**src/rtl/mem_if_pkg.sv**
```systemverilog
// Shared definitions for the data-memory interface: controller state encoding,
// memory geometry and the load/store opcodes the control unit decodes.
package mem_if_pkg;

    typedef enum logic [1:0] {
        StIdle   = 2'd0,
        StAccess = 2'd1,
        StDone   = 2'd2,
        StErr    = 2'd3
    } mem_state_e;

    localparam int unsigned DMEM_ADDR_W = 10;
    localparam int unsigned DMEM_WORDS  = 1024;

    localparam logic [5:0] OP_LW = 6'b100011;
    localparam logic [5:0] OP_SW = 6'b101011;

    // Wait-counter width; a zero-latency memory still needs a 1-bit counter.
    function automatic int unsigned cnt_width(input int unsigned wait_cycles);
        return (wait_cycles < 1) ? 1 : $clog2(wait_cycles + 1);
    endfunction

endpackage

```
**src/rtl/mem_wait_counter.sv**
```systemverilog
// Memory-latency counter: cleared when a command is accepted, incremented while the
// strobe is held, flags terminal count when it reaches WAIT_CYCLES.
module mem_wait_counter #(
    parameter int unsigned WAIT_CYCLES = 1,
    parameter int unsigned CNT_W       = 1
) (
    input  logic i_clk,
    input  logic i_rst,
    input  logic i_clear,
    input  logic i_inc,
    output logic o_tc
);

    logic [CNT_W-1:0] r_cnt;

    always_ff @(posedge i_clk or posedge i_rst) begin
        if (i_rst) begin
            r_cnt <= '0;
        end else if (i_clear) begin
            r_cnt <= '0;
        end else if (i_inc) begin
            r_cnt <= r_cnt + 1'b1;
        end
    end

    assign o_tc = (r_cnt == CNT_W'(WAIT_CYCLES));

endmodule

```
**src/rtl/mem_access_ctrl.sv**
```systemverilog
// MEM-stage controller of the multicycle CPU: issues one load/store to the
// word-addressed data memory, waits out its latency and captures read data into LMD.
module mem_access_ctrl
    import mem_if_pkg::*;
#(
    parameter int unsigned ADDR_W      = DMEM_ADDR_W,
    parameter int unsigned DATA_W      = 32,
    parameter int unsigned WAIT_CYCLES = 1
) (
    input  logic              i_clk,
    input  logic              i_rst,
    input  logic              i_start,
    input  logic              i_is_load,
    input  logic              i_is_store,
    input  logic [31:0]       i_addr,
    input  logic [DATA_W-1:0] i_store_data,
    output logic              o_busy,
    output logic              o_done,
    output logic              o_err,
    output logic [DATA_W-1:0] o_lmd,
    output logic              o_mem_r,
    output logic              o_mem_w,
    output logic [ADDR_W-1:0] o_mem_addr,
    output logic [DATA_W-1:0] o_mem_wdata,
    input  logic [DATA_W-1:0] i_mem_rdata
);

    localparam int unsigned CNT_W = cnt_width(WAIT_CYCLES);

    mem_state_e        r_state, w_state_d;
    logic              r_is_load, w_is_load_d;
    logic [ADDR_W-1:0] r_mem_addr, w_mem_addr_d;
    logic [DATA_W-1:0] r_mem_wdata, w_mem_wdata_d;
    logic [DATA_W-1:0] r_lmd, w_lmd_d;
    logic              r_busy, r_done, r_err, r_mem_r, r_mem_w;
    logic              w_cmd_ok, w_cnt_clear, w_cnt_inc, w_cnt_tc;

    // Exactly one access kind, and the word address must fit the memory.
    assign w_cmd_ok = (i_is_load ^ i_is_store) && (i_addr[31:ADDR_W] == '0);

    mem_wait_counter #(
        .WAIT_CYCLES (WAIT_CYCLES),
        .CNT_W       (CNT_W)
    ) u_wait_counter (
        .i_clk   (i_clk),
        .i_rst   (i_rst),
        .i_clear (w_cnt_clear),
        .i_inc   (w_cnt_inc),
        .o_tc    (w_cnt_tc)
    );

    always_comb begin
        w_state_d     = r_state;
        w_is_load_d   = r_is_load;
        w_mem_addr_d  = r_mem_addr;
        w_mem_wdata_d = r_mem_wdata;
        w_lmd_d       = r_lmd;
        w_cnt_clear   = 1'b0;
        w_cnt_inc     = 1'b0;
        case (r_state)
            StIdle, StDone: begin
                if (i_start) begin
                    if (w_cmd_ok) begin
                        w_state_d     = StAccess;
                        w_is_load_d   = i_is_load;
                        w_mem_addr_d  = i_addr[ADDR_W-1:0];
                        w_mem_wdata_d = i_store_data;
                        w_cnt_clear   = 1'b1;
                    end else begin
                        w_state_d = StErr;
                    end
                end else begin
                    w_state_d = StIdle;
                end
            end
            StAccess: begin
                if (w_cnt_tc) begin
                    if (r_is_load) begin
                        w_lmd_d = i_mem_rdata;
                    end
                    w_state_d = StDone;
                end else begin
                    w_cnt_inc = 1'b1;
                end
            end
            StErr:   w_state_d = StIdle;
            default: w_state_d = StIdle;
        endcase
    end

    // Outputs are registered from the next state so they change only on clock edges.
    always_ff @(posedge i_clk or posedge i_rst) begin
        if (i_rst) begin
            r_state     <= StIdle;
            r_is_load   <= 1'b0;
            r_mem_addr  <= '0;
            r_mem_wdata <= '0;
            r_lmd       <= '0;
            r_busy      <= 1'b0;
            r_done      <= 1'b0;
            r_err       <= 1'b0;
            r_mem_r     <= 1'b0;
            r_mem_w     <= 1'b0;
        end else begin
            r_state     <= w_state_d;
            r_is_load   <= w_is_load_d;
            r_mem_addr  <= w_mem_addr_d;
            r_mem_wdata <= w_mem_wdata_d;
            r_lmd       <= w_lmd_d;
            r_busy      <= (w_state_d == StAccess) || (w_state_d == StErr);
            r_done      <= (w_state_d == StDone) || (w_state_d == StErr);
            r_err       <= (w_state_d == StErr);
            r_mem_r     <= (w_state_d == StAccess) && w_is_load_d;
            r_mem_w     <= (w_state_d == StAccess) && !w_is_load_d;
        end
    end

    assign o_busy      = r_busy;
    assign o_done      = r_done;
    assign o_err       = r_err;
    assign o_lmd       = r_lmd;
    assign o_mem_r     = r_mem_r;
    assign o_mem_w     = r_mem_w;
    assign o_mem_addr  = r_mem_addr;
    assign o_mem_wdata = r_mem_wdata;

endmodule

```
**config.mk**
```make
export PLATFORM = ihp-sg13g2
export DESIGN_NAME = mem_access_ctrl
export DESIGN_NICKNAME = d
export VERILOG_FILES = /design/src/rtl/mem_if_pkg.sv /design/src/rtl/mem_wait_counter.sv /design/src/rtl/mem_access_ctrl.sv
export SDC_FILE = /design/constraint.sdc
export NUM_CORES = 1
export LEC_CHECK = 0
export ABC_CLOCK_PERIOD_IN_PS = 2800
export BUFFER_PORTS_ARGS = -buffer_cell sg13g2_buf_4
export CAP_MARGIN = 10
export CORE_ASPECT_RATIO = 1.2
export CORE_MARGIN = 20
export CORE_UTILIZATION = 25
export CTS_CLUSTER_SIZE = 4
export DETAILED_ROUTE_END_ITERATION = 12
export SLEW_MARGIN = 5
export SYNTH_ARGS = -nofsm -noshare
export SYNTH_HDL_FRONTEND = slang
export SYNTH_HIERARCHICAL = 1
export SYNTH_SLANG_ARGS = --single-unit
export TNS_END_PERCENT = 5
```
**constraint.sdc**
```tcl
create_clock -name i_clk -period 2.8 [get_ports i_clk]
set_input_delay 0.14 -clock i_clk [delete_from_list [all_inputs] [get_ports i_clk]]
set_output_delay 0.14 -clock i_clk [all_outputs]
set_load 0.03 [all_outputs]
```
Word-level counts from Yosys, hierarchy flattened
Index checks and enable logic that the tools add are counted.
{"block": "op_classes", "addsub": 1, "eq_ne": 6, "muxes": 14, "bitwise": 1, "n_reduce_logical": 12}
{"operator": "$logic_not 22->1", "count": 1}
{"operator": "$mux 1", "count": 10}
{"operator": "$eq 2x2->1 const B", "count": 4}
{"operator": "$mux 2", "count": 3}
{"operator": "$pmux 2 s3", "count": 1}
{"operator": "$reduce_and 3->1", "count": 2}
{"operator": "$eq 2x1->1 const B", "count": 2}
{"operator": "$logic_and 1x1->1", "count": 3}
{"operator": "$logic_not 2->1", "count": 1}
{"operator": "$logic_or 1x1->1", "count": 2}
{"operator": "$reduce_bool 2->1", "count": 1}
{"operator": "$reduce_or 2->1", "count": 1}
{"operator": "$add 1x1->1 const B", "count": 1}
{"operator": "$logic_not 1->1", "count": 1}
{"operator": "$xor 1x1->1", "count": 1}
{"block": "word_totals", "reg_bits": 83, "output_inout_bits": 79, "word_cells": 45}

Longest topological paths before layout
Gate-level depths: netlist of the first run.
{"block": "depth", "ltp_word": 7, "ltp_mapped": 6, "depth_no_buf": 4}

By module
The synthesis of the first run kept the hierarchy.
{"module": "mem_access_ctrl", "n_inst": 1, "cells_per_inst": 196, "area_each_um2": 5860.5, "seq_area_each_um2": 3919.1}
{"module": "mem_wait_counter", "n_inst": 1, "cells_per_inst": 4, "area_each_um2": 76.2, "seq_area_each_um2": 49.0}

Worst setup path after synthesis of the first run
OpenSTA, ideal clock, no wires.
{"block": "synth_timing", "path_type": "register -> register", "start": "reg r_state[0]", "end": "reg r_lmd[0] (netlist: o_lmd[0])", "arrival_ns": 1.075, "required_time_ns": 2.678, "setup_slack_ns": 1.602, "stages_incl_launch_ff": 6, "n_path_buf": 2, "period_less_slack_ns": 1.198, "cell_sequence": "dfrbpq_1 > nor2b_1 > and3_1 > buf_1 > buf_1 > mux2_1"}
{"block": "synth_between", "elab_chain_cells": 2}
{"item": "start, declared", "line": "mem_access_ctrl.sv:30", "source": "mem_state_e r_state, w_state_d;"}
{"item": "start signal, assigned", "line": "mem_access_ctrl.sv:94", "source": "r_state <= StIdle;"}
{"item": "start signal, assigned", "line": "mem_access_ctrl.sv:105", "source": "r_state <= w_state_d;"}
{"item": "$eq 2x1->1", "line": "mem_access_ctrl.sv:60", "source": "case (r_state)"}
{"item": "$reduce_and 3->1 (no line)"}
{"item": "end signal, assigned", "line": "mem_access_ctrl.sv:109", "source": "r_lmd <= w_lmd_d;"}
{"item": "end, declared", "line": "mem_access_ctrl.sv:34", "source": "logic [DATA_W-1:0] r_lmd, w_lmd_d;"}
No other way between the ends.
A chain may end at the register's enable or synchronous reset.

Worst setup path in the final report of the first run
{"block": "layout_timing", "start": "in i_addr[23]", "end": "reg r_mem_wdata[9] (netlist: o_mem_wdata[9])"}
{"block": "layout_between", "elab_chain_cells": 3}
{"item": "start, declared", "line": "mem_access_ctrl.sv:15", "source": "input logic [31:0] i_addr,"}
{"item": "$logic_not 22->1", "line": "mem_access_ctrl.sv:39", "source": "assign w_cmd_ok = (i_is_load ^ i_is_store) && (i_addr[31:ADDR_W] == '0);"}
{"item": "$logic_and 1x1->1", "line": "mem_access_ctrl.sv:39"}
{"item": "$reduce_and 3->1 (no line)"}
{"item": "end signal, assigned", "line": "mem_access_ctrl.sv:108", "source": "r_mem_wdata <= w_mem_wdata_d;"}
{"item": "end, declared", "line": "mem_access_ctrl.sv:33", "source": "logic [DATA_W-1:0] r_mem_wdata, w_mem_wdata_d;"}
No other way between the ends.

==> impl_metrics.py, run 1 <==
metrics = {
    "hold_path": {
        "holdPathStages": 2,
        "hold_end": "o_mem_wdata[17]$_DFFE_PP0P_",
        "min_path_type": "input port to register",
        "min_from": "i_store_data[17]",
    },
    "worst_setup_path": {
        "reg2regPathDepth": 5,
        "cp.required_ns": 2.97,
        "r2r-end": "o_lmd[31]$_DFFE_PP0P_",
        "cp_max_fo": 8,
        "critPathLaunchType": "input port",
        "critPathCaptureType": "register",
        "reg2reg_from": "r_state[0]$_DFF_PP0_",
        "criticalPathCategory": "input port to register",
        "reg2reg_slack_ns": 1.32,
        "worstPathArrival_ns": 1.68,
    },
    "detailed_routing": {
        "wl_metal2_um": 8175,
        "drt_iter0_drc": 36,
        "vias_per_cell": 5.247,
        "route.detailed.drc": 0,
        "postRouteAntennaNets": 0,
        "metal4_length_um": 19,
        "metal3_length_um": 6310,
        "wirelength_um": 14510,
        "vias": 2230,
        "wl_per_cell_um": 34.13,
        "drtPass1Iterations": 4,
    },
    "final_layout": {
        "area_growth_pct": 56.66,
        "seqCellArea_um2": 3968,
        "n_antenna_cell": 0,
        "drive_gt1_share_pct": 47.76,
        "n_fill_cell": 1335,
        "multi_input_area_um2": 1713,
        "num-nets-final": 513,
    },
    "clock_tree": {
        "cts_setup_buffers": 0,
        "clkSinkCount": 81,
        "clock_latency_ns": 0.29,
        "htree_levels": 4,
        "numCtsBuffers": 17,
        "root_buffer": "buf_8",
        "clk_pin_slew_ns": 0.03,
        "ctsResizeCount": 0,
        "cts_tree": "built",
        "hold_buffers": 0,
        "clockBufferDepth": 2,
    },
    "global_routing": {
        "overflow": 0,
        "grt_max_degree": 17,
        "grt_pass1_vias": 2551,
        "grt_pass1_wl_um": 21500,
        "grt_antenna_before_repair": 0,
        "globalRouteTotalUtil_pct": 5.301,
    },
    "die": {
        "core_um2": 22780,
        "io_pins": 180,
        "die_area_um2": 37730,
        "die_y_um": 208.8,
        "nWellTaps": 0,
        "start_util_pct": 26.06,
        "die_x_um": 180.7,
        "row_count": 43,
    },
    "sta": {
        "drv_fanout": 1,
        "setup_viol": 0,
        "finalCritPeriodShare_pct": 53.79,
        "skew_ns": 0.002183,
        "worstMarginPinSlew_ns": 0.3680,
        "finalSetupTns_ns": 0,
        "slew_viol_final": 0,
        "hold_ws_ns": 0.04068,
        "fmax_mhz": 663.9,
        "period_needed_ns": 1.506,
        "final-hold-violation-count": 0,
        "maxSlewHeadroom_pct": 85.32,
        "rsz0062_at_grt": "no",
    },
    "synth": {
        "avgSynthCellArea_um2": 29.68,
        "syn_inst": 200,
        "syn_nets": 301,
        "ys_ff_latch": 81,
        "yosys.area.top_type": "dfrbpq_1",
        "netlist_area_um2": 5937,
        "synth_top_area_share_pct": 66.84,
        "ys_seq_area_share_pct": 66.84,
        "synth.area.top_cells": "dfrbpq_1 67%, mux2_1 22%, buf_16 3.1%",
        "synth.distinct_cells": 22,
        "ys_warn_count": 4,
    },
    "flow_run": {
        "drv_cap": 0,
    },
    "status": {
        "status": "finished, violations left",
        "violations": "max-fanout violations",
    },
    "pwr": {
        "ir_drop_v": 0.005870,
        "powerDensity_nw_per_um2": 337.8,
        "power.leakage_nw": 935.1,
    },
    "place": {
        "port_buffers": 179,
        "gp_congestion": 0.6094,
        "dp_hpwl_um": 12330,
    },
}
-- critical path, stage by stage --
cell and delay [ns]:
buf_4 0.06, nor4_2 0.15, nand4_1 0.27, nor4_2 0.39
buf_2 0.23, buf_1 0.22, mux2_1 0.21
-- sequential cells by signal, indices dropped and copies added (netlist names) --
register             count
o_mem_r                  1
o_done                   1
r_state                  1
r_is_load                1
o_err                    1
o_mem_w                  1
o_mem_wdata             32
o_lmd                   32
u_wait_counter/o_tc      1
o_mem_addr              10
-- power by group --
part,switching (mW),internal [mW]
Combinational,0.101,0.138
Clock,0.378,0.869
Sequential,0.0180,1.64
-- final cells by class --
class                           instances  share of cell area (%)
Sequential cell                        81                   42.66
Clock inverter                         15                  0.8779
Clock buffer                           17                   8.057
Inverter                                4                  0.2341
Multi-Input combinational cell        106                   18.42
Timing Repair Buffer                  202                   29.75
-- metal layers --
metal   vias up  track usage (%)  part of all wire (%)
Metal1     1220                -                     -
Metal3        4            8.388                    44
Metal2     1006            13.36                    56
Metal4        0                0                  0.13
Metal5        -                0                     0
-- stage by stage --
stage          total power, mW  util (%)  setup slack, ns  cells  instance area, um^2
6_report                 3.142     40.83            1.294    425                 9301
5_1_grt                  3.243     40.83            1.178    425                 9301
4_1_cts                  3.178     40.83            1.273    425                 9301
3_5_place_dp             1.911     37.18           0.9629    393                 8470
3_3_place_gp             1.908     37.18            1.033    393                 8470
2_1_floorplan            1.753         -            1.064    200                 5937
-- worst max-delay path by stage --
stage / from / endpoint
2_1_floorplan: i_rst / o_done$_DFF_PP0_
3_3_place_gp: i_addr[10] / o_mem_wdata[13]$_DFFE_PP0P_
3_5_place_dp: i_addr[23] / o_mem_wdata[9]$_DFFE_PP0P_
4_1_cts: r_state[0]$_DFF_PP0_ / o_lmd[1]$_DFFE_PP0P_
5_1_grt: r_state[0]$_DFF_PP0_ / o_lmd[28]$_DFFE_PP0P_
6_report: i_addr[23] / o_mem_wdata[9]$_DFFE_PP0P_
-- cell families after synthesis --
logic type      count (synthesis)  synth area share (%)
flops                          81                 66.84
mux                            74                 22.65
buf+inv                        13                 4.309
simple gates                   26                 5.043
compound gates                  4                0.6724
xor+xnor                        2                0.4890
-- placed cells by master (no fill, tap or decap), drive strengths merged --
cell and count:
buf 219, dfrbpq 81, mux2 74, inv 19, nor4 6, nor2b 4, nand2 4, nor2 3
o21ai 3, xnor2 2, nand3 2, nor3 2, and3 1, nand4 1, nand2b 1, or2 1
or4 1, a21o 1
-- synthesized netlist by cell type (all sizes together) --
library cell / number
nand3: 2
nand2: 4
or2: 1
xnor2: 2
mux2: 74
nor4: 6
inv: 4
o21ai: 3
and3: 1
dfrbpq: 81
or4: 1
nor2: 3
a21o: 1
nor3: 2
buf: 9
nand2b: 1
nand4: 1
nor2b: 4
Power figures use the tool's default switching activity.
==> run 2: changes to the inputs <==
--- a/config.mk
+++ b/config.mk
@@ -5,7 +5,7 @@
 export SDC_FILE = /design/constraint.sdc
 export NUM_CORES = 1
 export LEC_CHECK = 0
-export ABC_CLOCK_PERIOD_IN_PS = 2800
+export ABC_CLOCK_PERIOD_IN_PS = 1400
 export BUFFER_PORTS_ARGS = -buffer_cell sg13g2_buf_4
 export CAP_MARGIN = 10
 export CORE_ASPECT_RATIO = 1.2
==> constraint.sdc (replaced) <==
create_clock -name i_clk -period 1.4 [get_ports i_clk]
set_input_delay 0.07 -clock i_clk [delete_from_list [all_inputs] [get_ports i_clk]]
set_output_delay 0.07 -clock i_clk [all_outputs]
set_load 0.03 [all_outputs]
==> impl_metrics.py, run 2 (synthesis gave the netlist of run 1 again) <==
metrics = {
    "worst_setup_path": {
        "cp_slowest_stage_delay_ns": 0.30,
        "cp.required_ns": 1.57,
        "cp_max_fo": 8,
        "reg2regPathDepth": 4,
        "critPathCaptureType": "register",
        "worstPathCellList": "nor2b_1, and3_1, buf_4, mux2_1",
        "slowest_stage": "and3_1",
        "criticalPathCategory": "register to register",
        "worstPathArrival_ns": 1.36,
        "critPathLaunchType": "register",
    },
    "global_routing": {
        "busiest_layer": "Metal2",
        "grt_pass1_vias": 2990,
        "grt_pass1_wl_um": 23850,
        "use_metal4_pct": 0,
        "metal3_usage_pct": 8.914,
        "grt_util_metal2_pct": 15.10,
        "grt_max_degree": 17,
        "grt_antenna_before_repair": 0,
        "globalRouteTotalUtil_pct": 5.831,
        "overflow": 0,
    },
    "die": {
        "io_pins": 180,
        "start_util_pct": 26.06,
        "die_y_um": 208.8,
        "die_x_um": 180.7,
        "row_count": 43,
        "nWellTaps": 0,
        "core_um2": 22780,
        "die_area_um2": 37730,
    },
    "detailed_routing": {
        "wl_metal2_um": 9009,
        "drtPass1Iterations": 4,
        "vias": 2541,
        "metal3_length_um": 6627,
        "vias_per_cell": 5.012,
        "drt_iter0_drc": 55,
        "metal4_length_um": 176,
        "route.detailed.drc": 0,
        "wirelength_um": 15810,
        "postRouteAntennaNets": 0,
        "wl_per_cell_um": 31.19,
    },
    "sta": {
        "setup_viol": 0,
        "slew_viol_final": 0,
        "finalCritPeriodShare_pct": 84.89,
        "skew_ns": 0.002442,
        "drv_fanout": 1,
        "rsz0062_at_grt": "no",
        "finalSetupTns_ns": 0,
        "final-hold-violation-count": 0,
        "worstMarginPinSlew_ns": 0.2333,
        "period_needed_ns": 1.188,
        "maxSlewHeadroom_pct": 90.70,
        "fmax_mhz": 841.5,
        "hold_ws_ns": 0.01607,
    },
    "clock_tree": {
        "numCtsBuffers": 17,
        "clk_pin_slew_ns": 0.03,
        "cts_tree": "built",
        "clockBufferDepth": 2,
        "clock_latency_ns": 0.29,
        "clkSinkCount": 81,
        "root_buffer": "buf_8",
        "htree_levels": 4,
    },
    "final_layout": {
        "final_cell_mix": "182 x buf_4, 81 x dfrbpq_1, 76 x dlygate4sd3_1, 73 x mux2_1, 18 x inv_1",
        "multi_input_area_um2": 1713,
        "n_antenna_cell": 0,
        "drive_gt1_share_pct": 42.60,
        "area_growth_pct": 79.71,
        "final_util_pct": 46.83,
        "n_fill_cell": 1208,
        "layout_commonest_cell": "buf_4",
        "seqCellArea_um2": 3968,
        "num-nets-final": 595,
    },
    "hold_path": {
        "min_path_type": "input port to register",
        "holdPathStages": 3,
    },
    "place": {
        "dp_hpwl_um": 12260,
        "gp_congestion": 0.5918,
        "port_buffers": 179,
    },
    "pwr": {
        "powerDensity_nw_per_um2": 603.0,
        "swShare_pct": 15.99,
        "netSwitchingPower_mw": 1.029,
        "combPwrFrac_pct": 9.7,
        "seqPwrFrac_pct": 51.4,
        "clkPwrFrac_pct": 38.9,
        "p_int_mw": 5.403,
        "ir_drop_v": 0.009328,
        "power.leakage_nw": 886.5,
    },
    "status": {
        "status": "finished, violations left",
        "violations": "max-fanout violations",
    },
    "flow_run": {
        "drv_cap": 0,
    },
}
## run 2: changes by cell type in the layout (fill, tap and decap cells not counted), sizes merged
cell,previous run,this run
dlygate4sd3,0,76
buf,219,225
## run 2: final cells by class
class / count / share of cell area, %
sequential: 81 / 37.19
clock buffer: 17 / 7.024
timing repair buffer: 284 / 38.74
inverter: 4 / 0.2211
clock inverter: 15 / 0.7653
multi-input combinational: 106 / 16.05
## run 2: layer usage
metal	up-vias	share of wire, %
Metal5	-	0
Metal4	0	1.1
Metal3	10	42
Metal2	1151	57
Metal1	1380	-
## run 2: worst paths after layout
| path | end | startpoint | slack, ns |
|---|---|---|---|
| worst max-delay path | o_lmd[28]$_DFFE_PP0P_ | r_state[0]$_DFF_PP0_ | 0.21 |
| worst min-delay path | r_is_load$_DFF_PP0_ | i_is_load | 0.02 |
| worst max register to register | o_lmd[28]$_DFFE_PP0P_ | r_state[0]$_DFF_PP0_ | 0.21 |
| worst min register to register | o_mem_wdata[13]$_DFFE_PP0P_ | o_mem_wdata[13]$_DFFE_PP0P_ | 0.32 |
| max in group asynchronous | o_lmd[18]$_DFFE_PP0P_ | i_rst | 0.50 |
| min in group asynchronous | u_wait_counter/o_tc$_DFFE_PP0P_ | i_rst | 0.38 |
## run 2: stage by stage
step           instance area [um^2]  cells  worst slack, ns  power, mW
6_report                      10670    507           0.2116      6.433
5_1_grt                       10670    507           0.1072      6.631
4_1_cts                       10670    507           0.1655      6.490
2_1_floorplan                  5939    200           0.2023      3.501
3_5_place_dp                   8597    399          0.08704      3.824
3_3_place_gp                   8597    399           0.1184      3.819
## run 2: critical path: cells and delay by family, from the launching register on
family | cells | cell delay (ns)
DFF | 1 | 0.22
and+or+nand+nor | 2 | 0.47
muxes | 1 | 0.17
buffers and inverters | 1 | 0.21
## run 2: power by group through the flow
stage / sequential (mW) / clock (mW) / combinational [mW]
floorplan: 3.42 / 0 / 0.0798
global placement: 3.33 / 0 / 0.487
detailed placement: 3.33 / 0 / 0.489
CTS: 3.31 / 2.56 / 0.629
global route: 3.31 / 2.66 / 0.661
finish: 3.31 / 2.50 / 0.624
## run 2: timing repair
| action | 4_1_cts | 5_1_grt |
|---|---|---|
| resized for setup | 0 | 0 |
| hold buffers | 76 | 0 |
| hold endpoints to repair | 77 | 0 |
| setup buffers | 0 | 0 |
==> run 3: changes to the inputs <==
--- a/config.mk
+++ b/config.mk
@@ -5,7 +5,7 @@
 export SDC_FILE = /design/constraint.sdc
 export NUM_CORES = 1
 export LEC_CHECK = 0
-export ABC_CLOCK_PERIOD_IN_PS = 1400
+export ABC_CLOCK_PERIOD_IN_PS = 1100
 export BUFFER_PORTS_ARGS = -buffer_cell sg13g2_buf_4
 export CAP_MARGIN = 10
 export CORE_ASPECT_RATIO = 1.2
==> constraint.sdc (replaced) <==
create_clock -name i_clk -period 1.1 [get_ports i_clk]
set_input_delay 0.055 -clock i_clk [delete_from_list [all_inputs] [get_ports i_clk]]
set_output_delay 0.055 -clock i_clk [all_outputs]
set_load 0.03 [all_outputs]
==> impl_metrics.py, run 3 (synthesis gave the netlist of run 1 again) <==
metrics = {
    "status": {
        "status": "finished, violations left",
        "violations": "max-fanout violations",
    },
    "clock_tree": {
        "clk_pin_slew_ns": 0.03,
        "htree_levels": 4,
        "cts_tree": "built",
        "numCtsBuffers": 17,
        "root_buffer": "buf_8",
        "clkSinkCount": 81,
        "clockBufferDepth": 2,
        "clock_latency_ns": 0.29,
    },
    "worst_setup_path": {
        "criticalPathCategory": "register to register",
        "cp.buffers_inverters": 2,
        "cp.required_ns": 1.27,
        "critPathCaptureType": "register",
        "reg2regPathDepth": 5,
        "worstPathCellList": "nand2b_2, nor4_2, buf_2, buf_8, mux2_1",
        "r2r-end": "o_mem_wdata[2]$_DFFE_PP0P_",
        "reg2reg_from": "r_state[0]$_DFF_PP0_",
        "cp_slowest_stage_delay_ns": 0.20,
        "critPathLaunchType": "register",
        "cp_top_family": "simple AND/OR/NAND/NOR gates",
        "worstPathArrival_ns": 1.22,
        "cp_max_fo": 8,
        "slowest_stage": "nor4_2",
        "reg2reg_slack_ns": 0.06,
    },
    "sta": {
        "finalCritPeriodShare_pct": 94.87,
        "hold_ws_ns": 0.01179,
        "setup_viol": 0,
        "fmax_mhz": 958.2,
        "final-hold-violation-count": 0,
        "final.setup.worst_slack_ns": 0.05641,
        "worstMarginPinSlew_ns": 0.2019,
        "skew_ns": 0.003736,
        "period_needed_ns": 1.044,
        "rsz0062_at_grt": "yes",
        "drv_fanout": 1,
        "maxSlewHeadroom_pct": 91.95,
        "slew_viol_final": 0,
    },
    "detailed_routing": {
        "vias_per_cell": 5.037,
        "wirelength_um": 16490,
        "vias": 2579,
        "route.detailed.drc": 0,
        "postRouteAntennaNets": 0,
        "wl_per_cell_um": 32.20,
        "drtPass1Iterations": 4,
        "drt_iter0_drc": 85,
    },
    "global_routing": {
        "use_metal4_pct": 0.1881,
        "grt_util_metal2_pct": 15.64,
        "grt_max_degree": 17,
        "grt_antenna_before_repair": 0,
        "globalRouteTotalUtil_pct": 5.995,
        "busiest_layer": "Metal2",
        "grt_pass1_wl_um": 24490,
        "grt_pass1_vias": 3013,
        "overflow": 0,
        "metal3_usage_pct": 8.932,
    },
    "hold_path": {
        "min_from": "i_is_store",
        "min_path_type": "input port to register",
        "hold_end": "o_mem_r$_DFF_PP0_",
        "holdPathStages": 3,
    },
    "die": {
        "start_util_pct": 26.06,
        "core_um2": 22780,
        "die_area_um2": 37730,
        "io_pins": 180,
        "die_y_um": 208.8,
        "die_x_um": 180.7,
        "row_count": 43,
        "nWellTaps": 0,
    },
    "final_layout": {
        "num-nets-final": 600,
        "layout_commonest_cell": "buf_4",
        "final_cell_mix": "185 x buf_4, 80 x dfrbpq_1, 78 x dlygate4sd3_1, 73 x mux2_1, 18 x inv_1",
        "area_growth_pct": 82.89,
        "drive_gt1_share_pct": 44.53,
        "n_antenna_cell": 0,
        "n_fill_cell": 1210,
        "final_cell_count_no_fill": 512,
    },
    "place": {
        "dp.cells": 401,
        "post-place-ws_ns": -0.1577,
        "dp_hpwl_um": 12410,
        "gp_congestion": 0.5813,
        "port_buffers": 179,
    },
    "flow_run": {
        "drv_cap": 0,
    },
    "pwr": {
        "power.leakage_nw": 879.7,
        "power_mw": 8.220,
        "ir_drop_v": 0.009026,
        "powerDensity_nw_per_um2": 757.1,
    },
}
run 3: changes by cell type in the layout (fill, tap and decap cells not counted):
| cell | delta |
|---|---|
| and3_2 | +1 |
| nand2b_2 | +1 |
| dlygate4sd3_1 | +2 |
| buf_4 | +3 |
| buf_1 | -6 |
| nand2b_1 | -1 |
| and3_1 | -1 |
| dfrbpq_2 | +1 |
| dfrbpq_1 | -1 |
| buf_2 | +1 |
| buf_16 | +1 |
| buf_8 | +4 |
run 3: tightest hold or removal path, delay by kind of cell:
family	cells	cell delay [ns]
and+or+nand+nor	2	0.14
buffers and inverters	1	0.07
run 3: worst max-delay path by stage:
| stage | start | end | slack [ns] | cells after the start |
|---|---|---|---|---|
| after global routing | r_state[0]$_DFF_PP0_ | o_mem_wdata[9]$_DFFE_PP0P_ | -0.005 | 5 |
| after detailed placement | i_addr[21] | o_mem_wdata[2]$_DFFE_PP0P_ | -0.16 | 7 |
| after global placement | i_addr[23] | o_mem_wdata[7]$_DFFE_PP0P_ | -0.15 | 7 |
| final | r_state[0]$_DFF_PP0_ | o_mem_wdata[2]$_DFFE_PP0P_ | 0.06 | 5 |
| after floorplan | r_state[0]$_DFF_PP0_ | o_lmd[0]$_DFFE_PP0P_ | -0.1 | 5 |
| after CTS | r_state[0]$_DFF_PP0_ | o_mem_wdata[8]$_DFFE_PP0P_ | 0.002 | 5 |
run 3: per-stage QoR:
step / setup TNS [ns] / cell area (um^2) / util, %
floorplan: -3.393 / 5939 / -
global placement: -4.981 / 8711 / 38.24
detailed placement: -5.271 / 8711 / 38.24
CTS: 0 / 10820 / 47.48
global route: -0.01707 / 10860 / 47.66
finish: 0 / 10860 / 47.66
run 3: area by class of cell:
cell class              instances  area, um^2  share of cell area (%)
clock inverters                15       81.65                  0.7520
multi-input cells             106        1718                   15.83
clock buffers                  17       749.3                   6.902
inverters                       4       23.59                  0.2172
repair buffers                289        4315                   39.74
flip-flops and latches         81        3970                   36.56
run 3: power breakdown:
part / total [mW] / internal [mW] / switching, mW
Sequential: 4.21 / 4.16 / 0.0456
Clock: 3.20 / 2.21 / 0.987
Combinational: 0.809 / 0.507 / 0.301
run 3: metal layers:
| metal | share of wire (%) | wire, um |
|---|---|---|
| Metal5 | 0 | 0 |
| Metal4 | 1.7 | 282 |
| Metal3 | 40 | 6674 |
| Metal2 | 58 | 9530 |
run 3: repair_timing:
action | CTS | global route
setup endpoints to repair | 14 | 39
hold buffers | 78 | 0
pin swaps | 1 | 1
gates resized for setup | 0 | 8
hold endpoints to repair | 78 | 0
setup buffers | 0 | 1
